$ cat src/rtl/dev_bus_arbiter_pkg.sv
// Shared definitions for the two-master device bus arbiter: FSM encodings,
// arbitration reset value and the device address windows behind the bridge.
package dev_bus_arbiter_pkg;

   typedef enum logic [1:0] {
      S_IDLE = 2'd0,
      S_XFER = 2'd1,
      S_RESP = 2'd2
   } state_t;

   // Master 0 wins the first tie because last starts pointing at master 1.
   localparam logic LAST_RESET = 1'b1;

   localparam logic [31:0] DEV0_BASE = 32'h0000_7F00;
   localparam logic [31:0] DEV0_TOP  = 32'h0000_7F0B;
   localparam logic [31:0] DEV1_BASE = 32'h0000_7F10;
   localparam logic [31:0] DEV1_TOP  = 32'h0000_7F1B;

   function automatic logic in_dev_window(input logic [31:0] addr);
      return ((addr >= DEV0_BASE) && (addr <= DEV0_TOP)) ||
             ((addr >= DEV1_BASE) && (addr <= DEV1_TOP));
   endfunction

endpackage

$ cat src/rtl/dev_bus_arbiter_rr_arb2.sv
// Combinational two-way round-robin picker: on a tie the master that did not
// win last time is chosen.
module rr_arb2 (
   input  logic [1:0] req,
   input  logic       last,
   output logic       gnt_valid,
   output logic       gnt_id
);

   always_comb begin
      gnt_valid = |req;
      gnt_id    = 1'b0;
      if (req == 2'b11) begin
         gnt_id = ~last;
      end else if (req[1]) begin
         gnt_id = 1'b1;
      end
   end

endmodule

$ cat src/rtl/dev_bus_arbiter.sv
// Shares the device bridge between two masters; each access is a registered
// IDLE -> XFER -> RESP sequence with round-robin grant on ties.
module dev_bus_arbiter #(
   parameter int AW = 32,
   parameter int DW = 32
) (
   input  logic          clk,
   input  logic          reset,
   input  logic          m0_req,
   input  logic [AW-1:0] m0_addr,
   input  logic          m0_we,
   input  logic [DW-1:0] m0_wd,
   output logic          m0_done,
   output logic [DW-1:0] m0_rd,
   input  logic          m1_req,
   input  logic [AW-1:0] m1_addr,
   input  logic          m1_we,
   input  logic [DW-1:0] m1_wd,
   output logic          m1_done,
   output logic [DW-1:0] m1_rd,
   output logic [AW-1:0] pr_addr,
   output logic          pr_we,
   output logic [DW-1:0] pr_wd,
   input  logic [DW-1:0] pr_rd
);
   import dev_bus_arbiter_pkg::*;

   state_t        state_q, state_d;
   logic          last_q, last_d;
   logic          owner_q, owner_d;
   logic [AW-1:0] addr_q, addr_d;
   logic          we_q, we_d;
   logic [DW-1:0] wd_q, wd_d;
   logic          m0_done_q, m0_done_d;
   logic          m1_done_q, m1_done_d;
   logic [DW-1:0] m0_rd_q, m0_rd_d;
   logic [DW-1:0] m1_rd_q, m1_rd_d;

   logic          gnt_valid;
   logic          gnt_id;

   rr_arb2 u_rr_arb2 (
      .req       ({m1_req, m0_req}),
      .last      (last_q),
      .gnt_valid (gnt_valid),
      .gnt_id    (gnt_id)
   );

   always_comb begin
      state_d   = state_q;
      last_d    = last_q;
      owner_d   = owner_q;
      addr_d    = addr_q;
      we_d      = we_q;
      wd_d      = wd_q;
      m0_done_d = 1'b0;
      m1_done_d = 1'b0;
      m0_rd_d   = m0_rd_q;
      m1_rd_d   = m1_rd_q;

      case (state_q)
         S_IDLE: begin
            if (gnt_valid) begin
               state_d = S_XFER;
               owner_d = gnt_id;
               last_d  = gnt_id;
               if (gnt_id) begin
                  addr_d = m1_addr;
                  we_d   = m1_we;
                  wd_d   = m1_wd;
               end else begin
                  addr_d = m0_addr;
                  we_d   = m0_we;
                  wd_d   = m0_wd;
               end
            end
         end

         // Bridge read data is captured on writes too; masters simply ignore it.
         S_XFER: begin
            state_d = S_RESP;
            addr_d  = '0;
            we_d    = 1'b0;
            wd_d    = '0;
            if (owner_q) begin
               m1_rd_d   = pr_rd;
               m1_done_d = 1'b1;
            end else begin
               m0_rd_d   = pr_rd;
               m0_done_d = 1'b1;
            end
         end

         S_RESP: begin
            state_d = S_IDLE;
         end

         default: begin
            state_d = S_IDLE;
            addr_d  = '0;
            we_d    = 1'b0;
            wd_d    = '0;
         end
      endcase
   end

   always_ff @(posedge clk or posedge reset) begin
      if (reset) begin
         state_q   <= S_IDLE;
         last_q    <= LAST_RESET;
         owner_q   <= 1'b0;
         addr_q    <= '0;
         we_q      <= 1'b0;
         wd_q      <= '0;
         m0_done_q <= 1'b0;
         m1_done_q <= 1'b0;
         m0_rd_q   <= '0;
         m1_rd_q   <= '0;
      end else begin
         state_q   <= state_d;
         last_q    <= last_d;
         owner_q   <= owner_d;
         addr_q    <= addr_d;
         we_q      <= we_d;
         wd_q      <= wd_d;
         m0_done_q <= m0_done_d;
         m1_done_q <= m1_done_d;
         m0_rd_q   <= m0_rd_d;
         m1_rd_q   <= m1_rd_d;
      end
   end

   assign pr_addr = addr_q;
   assign pr_we   = we_q;
   assign pr_wd   = wd_q;
   assign m0_done = m0_done_q;
   assign m1_done = m1_done_q;
   assign m0_rd   = m0_rd_q;
   assign m1_rd   = m1_rd_q;

endmodule

$ cat config.mk
export PLATFORM = ihp-sg13g2
export DESIGN_NAME = dev_bus_arbiter
export DESIGN_NICKNAME = d
export VERILOG_FILES = /design/src/rtl/dev_bus_arbiter_pkg.sv /design/src/rtl/dev_bus_arbiter_rr_arb2.sv /design/src/rtl/dev_bus_arbiter.sv
export SDC_FILE = /design/constraint.sdc
export NUM_CORES = 1
export LEC_CHECK = 0
export BUFFER_PORTS_ARGS = -buffer_cell sg13g2_buf_4
export CORE_AREA = 18 18 172 175
export CTS_BUF_LIST = sg13g2_buf_16
export DETAILED_ROUTE_END_ITERATION = 8
export DIE_AREA = 0 0 190 193
export HOLD_SLACK_MARGIN = 0.06
export PLACE_DENSITY = 0.82
export SLEW_MARGIN = 20
export SYNTH_ARGS = -nofsm -noshare
export SYNTH_HDL_FRONTEND = slang
export SYNTH_HIERARCHICAL = 1
export SYNTH_SLANG_ARGS = --single-unit
$ cat constraint.sdc
create_clock -name clk -period 3.8 [get_ports clk]
set_input_delay 0.76 -clock clk [delete_from_list [all_inputs] [get_ports clk]]
set_output_delay 0.76 -clock clk [all_outputs]
set_load 0.005 [all_outputs]
After elaboration in Yosys (flattened, before gate mapping)
Cells that the tools add are included.
{"block": "totals", "register_bits": 135, "latchBits": 0, "mem_bits_rw": 0, "romBits": 0, "input_bits": 166, "word_cells": 40, "mem_count": 0}
{"block": "op_classes", "add_sub_neg": 0, "mul": 0, "n_div": 0, "order_cmp": 0, "eq_ne": 4, "n_shift": 0, "n_mux": 17, "bitwise_logic": 3, "n_reduce_logical": 6}
{"cell": "$mux 32", "n": 4}
{"cell": "$pmux 32 s2", "n": 2}
{"cell": "$mux 1", "n": 8}
{"cell": "$reduce_and 2->1", "n": 4}
{"cell": "$eq 2x2->1 const B", "n": 2}
{"cell": "$pmux 2 s2", "n": 1}
{"cell": "$not 1->1", "n": 3}
{"cell": "$eq 2x1->1 const B", "n": 1}
{"cell": "$logic_not 2->1", "n": 1}
{"cell": "$mux 2", "n": 1}
{"cell": "$ne 2x2->1 const B", "n": 1}
{"cell": "$pmux 1 s2", "n": 1}
{"cell": "$reduce_or 2->1", "n": 1}

Depth between registers and ports, before layout
{"block": "logic_depth", "word_depth": 5, "depth_mapped": 7, "ltp_nobuf": 4}

Cells and area by module
The synthesis kept the hierarchy.
{"mod": "dev_bus_arbiter", "n_inst": 1, "cells_per_inst": 509, "area_each_um2": 11423.5, "seq_area_each_um2": 6613.5}
{"mod": "rr_arb2", "n_inst": 1, "cells_per_inst": 3, "area_each_um2": 23.6, "seq_area_each_um2": 0.0}

Least setup slack after synthesis
Ideal clock, no wire load.
{"block": "synth_timing", "kind": "in2reg", "startpoint": "in m1_req", "endpoint": "reg wd_q[10] (netlist: pr_wd[10])", "setup_time_ns": 0.119, "arrival_time_ns": 1.442, "path_slack_ns": 2.239, "path_stages": 7, "path_cell_list": "inv_1 a21oi_1 buf_2 buf_8 buf_2 mux2_1 a21o_1"}
{"block": "synth_between", "elab_chain_len": 5}
{"element": "from (decl)", "line_no": "dev_bus_arbiter.sv:15", "rtl": "input logic m1_req,"}
{"element": "$eq 2x2->1 / $mux 1 (equally long branches)", "line_no": "dev_bus_arbiter_rr_arb2.sv:13, dev_bus_arbiter_rr_arb2.sv:15"}
{"element": "$mux 1 (*)", "line_no": "dev_bus_arbiter_rr_arb2.sv:13", "rtl": "if (req == 2'b11) begin"}
{"element": "net gnt_id", "line_no": "dev_bus_arbiter.sv:40", "rtl": "logic gnt_id;"}
{"element": "$mux 32 (*)", "line_no": "dev_bus_arbiter.sv:67", "rtl": "if (gnt_id) begin"}
{"element": "$mux 32 (*)", "line_no": "dev_bus_arbiter.sv:63", "rtl": "if (gnt_valid) begin"}
{"element": "$pmux 32 s2 (*)", "line_no": "dev_bus_arbiter.sv:61", "rtl": "case (state_q)"}
{"element": "to (signal assigned)", "line_no": "dev_bus_arbiter.sv:125", "rtl": "wd_q <= wd_d;"}
{"element": "to (decl)", "line_no": "dev_bus_arbiter.sv:33", "rtl": "logic [DW-1:0] wd_q, wd_d;"}
The timed path passes the listed nets; every way through them passes the cells marked *. The select of a mux whose other input is x is not followed.
A chain may end at the register's enable or synchronous reset.

Worst setup path in the final report
{"block": "layout_timing", "startpoint": "in m0_req", "endpoint": "reg addr_q[19] (netlist: pr_addr[19])"}
{"element": "from (decl)", "line_no": "dev_bus_arbiter.sv:9", "rtl": "input logic m0_req,"}
{"element": "$reduce_or 2->1", "line_no": "dev_bus_arbiter_rr_arb2.sv:11", "rtl": "gnt_valid = |req;"}
{"element": "net gnt_valid", "line_no": "dev_bus_arbiter.sv:39", "rtl": "logic gnt_valid;"}
{"element": "$ne 2x2->1 (no source line)"}
{"element": "$reduce_and 2->1 (no source line)"}
{"element": "to (signal assigned)", "line_no": "dev_bus_arbiter.sv:123", "rtl": "addr_q <= addr_d;"}
{"element": "to (decl)", "line_no": "dev_bus_arbiter.sv:31", "rtl": "logic [AW-1:0] addr_q, addr_d;"}
The timed path passes the listed nets, and every way through them passes these cells. The select of a mux whose other input is x is not followed.

==> flow_summary.json <==
{
  "finalHoldViolations": 0,
  "routabilityCongestion": 0.594,
  "cts-root-buf": "buf_16",
  "maxUsedRoutingLayer": "Metal5",
  "whs_path_depth": 1,
  "slowest_delay_ps": 190,
  "htree_levels": 5,
  "clk_latency_ps": 280,
  "num_vias": 5208,
  "dp_cells": 839,
  "cts_sinks": 135,
  "startpoint_type": "input port",
  "metal4WireLength_um": 683,
  "crit_chain": "buf_4, or2_1, nor2b_2, buf_1, buf_1, buf_1, buf_1, buf_1, nor3_1, a21o_1",
  "place_ws_ps": 1640,
  "area_delta_synth_final_pct": 56.6,
  "post-route-min-period_ps": 1900,
  "grt_pass1_vias": 5627,
  "cts_setup_buffers": 0,
  "fp.coreArea_sq_um": 23800,
  "tightest_slew_ps": 365,
  "critical_path_class": "in -> reg",
  "dp_hpwl_um": 23000,
  "layout_setup_ws_ps": 1900,
  "grt_pass1_wl_um": 45500,
  "maxSlewViolCount": 0,
  "avgSynthCellArea_sq_um": 22.4,
  "dieArea_sq_um": 36700,
  "fin_util_pct": 75.3,
  "grt_max_degree": 17,
  "r2r_slack_ps": 2260,
  "slowest_stage": "buf_1",
  "cts_tree": "done",
  "grt_use_total_pct": 11.2,
  "r2r-start": "state_q[0]$_DFFE_PP0P_",
  "setup_viol": 0,
  "die_x_um": 190,
  "failed_checks": "max-fanout violations",
  "fmax_mhz": 525,
  "overflow": 0,
  "synthDistinctLibCells": 15,
  "portBuffers": 296,
  "nets": 1056,
  "whs_ps": 303,
  "drt-initial-drc-count": 252,
  "cts_hold_buf": 0,
  "crit_top_cell": "buf_1",
  "initial_core_util_pct": 48.1,
  "syn-num-nets": 678,
  "drc": 0,
  "fin_crit_sh_pct": 50.1,
  "status": "finished, violations left",
  "cp.required_ps": 3960,
  "seq_area_frac_synth_pct": 57.8,
  "drv_cap": 0,
  "vdd_drop_max_v": 0.00475,
  "netlist_instances": 512,
  "wl_metal2_um": 18300,
  "finalSetupTns_ps": 0,
  "tap_cells": 0,
  "boundaryPins": 297,
  "diodes": 0,
  "final_layout_size_suffix_gt1_share_pct": 39.0,
  "viasPerCell": 5.82,
  "std_cell_rows": 41,
  "clkSlewWorstSetupHoldPaths_ps": 20,
  "power_leakage_uw": 0.571,
  "stdcell_count": 895,
  "dr.pass1.iters": 4,
  "cp-end-kind": "register",
  "fanout_violations": 1,
  "cts_buffers": 49,
  "antenna_found_initial": 0,
  "synth_seq_cells": 135,
  "ant_nets": 0,
  "syn_area_sq_um": 11400,
  "fin_skew_ps": 5.94,
  "cp_max_fo": 8,
  "hold_class": "reg -> reg",
  "r2r_end": "m0_rd[29]$_DFFE_PP0P_",
  "postCtsResizedCells": 0,
  "hold_end": "state_q[1]$_DFFE_PP0P_",
  "crit_buf_inv": 6,
  "p_per_area_nw_per_um2": 432,
  "cts_max_path_buffers": 3,
  "worstPathArrival_ps": 2060,
  "worstRegToRegCells": 5,
  "routed_wl_um": 30800,
  "dr_wl_metal3_um": 11800,
  "ys_warn_count": 4,
  "wl_per_cell_um": 34.4,
  "maxSlewHeadroom_pct": 85.4,
  "holdCritStartpoint": "state_q[1]$_DFFE_PP0P_",
  "grt_setup_unrepaired": "false",
  "cpLargestDelayFamily": "buffers and inverters",
  "die_y_um": 193
}
## kinds of logic after synthesis
family                 share of synthesized area, %
DFF                                            57.8
muxes                                          20.8
buffers and inverters                          8.46
and+or+nand+nor                                5.71
AOI/OAI and AO/OA                              7.29
## report_power, final
part | switching [uW] | internal (uW)
combinational | 793 | 1260
clock | 636 | 1870
sequential | 289 | 2900
total | 1720 | 6030
## cell type report
class / instances / area, sq um
flip-flops and latches: 135 / 6610
multi-input cells: 268 / 3860
repair buffers: 366 / 4810
fillers: 936 / 5880
clock inverters: 7 / 38.1
clock buffers: 49 / 2220
inverters: 70 / 381
## stage by stage
| step | cell area (sq um) | total power [uW] |
|---|---|---|
| 2_1_floorplan | 11400 | 4110 |
| 3_3_place_gp | 15700 | 5140 |
| 3_5_place_dp | 15700 | 5200 |
| 4_1_cts | 17900 | 7780 |
| 5_1_grt | 17900 | 8030 |
| 6_report | 17900 | 7750 |
## layout by cell type, fill, tap and decap left out
| cell | instances |
|---|---|
| buf_4 | 296 |
| dfrbpq_1 | 135 |
| buf_16 | 49 |
| nand2_1 | 1 |
| nor3_1 | 65 |
| a21o_1 | 65 |
| mux2_1 | 131 |
| buf_2 | 1 |
| buf_1 | 69 |
| inv_1 | 77 |
| a21oi_1 | 1 |
| nor2b_2 | 3 |
| or2_1 | 1 |
| nor2b_1 | 1 |
## state kept, by name, indices dropped and copies added (netlist names)
register	cells
last_q	1
m0_done	1
m0_rd	32
m1_done	1
m1_rd	32
owner_q	1
pr_addr	32
pr_wd	32
pr_we	1
state_q	2
## worst max path at each step
stage	slack [ps]	cells after the start	end	from
finish	1900	10	pr_addr[19]$_DFFE_PP0P_	m0_req
global route	1790	10	pr_addr[19]$_DFFE_PP0P_	m0_req
CTS	1930	10	pr_addr[19]$_DFFE_PP0P_	m0_req
detailed placement	1640	7	pr_wd[5]$_DFFE_PP0P_	m1_req
global placement	1720	7	pr_wd[21]$_DFFE_PP0P_	m1_req
floorplan	530	1	last_q$_DFFE_PP1P_	reset
## per-layer routing
layer	global-route usage [%]	vias up
Metal1	-	2611
Metal2	31.9	2493
Metal3	15.0	102
Metal4	0	2
Metal5	0	-
## synthesized netlist by cell type
library cell | count | area [sq um]
buf_2 | 20 | 181
nor2b_2 | 3 | 38.1
inv_1 | 70 | 381
dfrbpq_1 | 135 | 6610
nand2_1 | 1 | 7.26
buf_16 | 3 | 136
or2_1 | 1 | 9.07
buf_4 | 1 | 14.5
nor2b_1 | 1 | 9.07
buf_8 | 9 | 212
nor3_1 | 65 | 590
a21o_1 | 65 | 826
buf_1 | 6 | 43.5
a21oi_1 | 1 | 9.07
mux2_1 | 131 | 2380
Power figures use the tool's default switching activity.
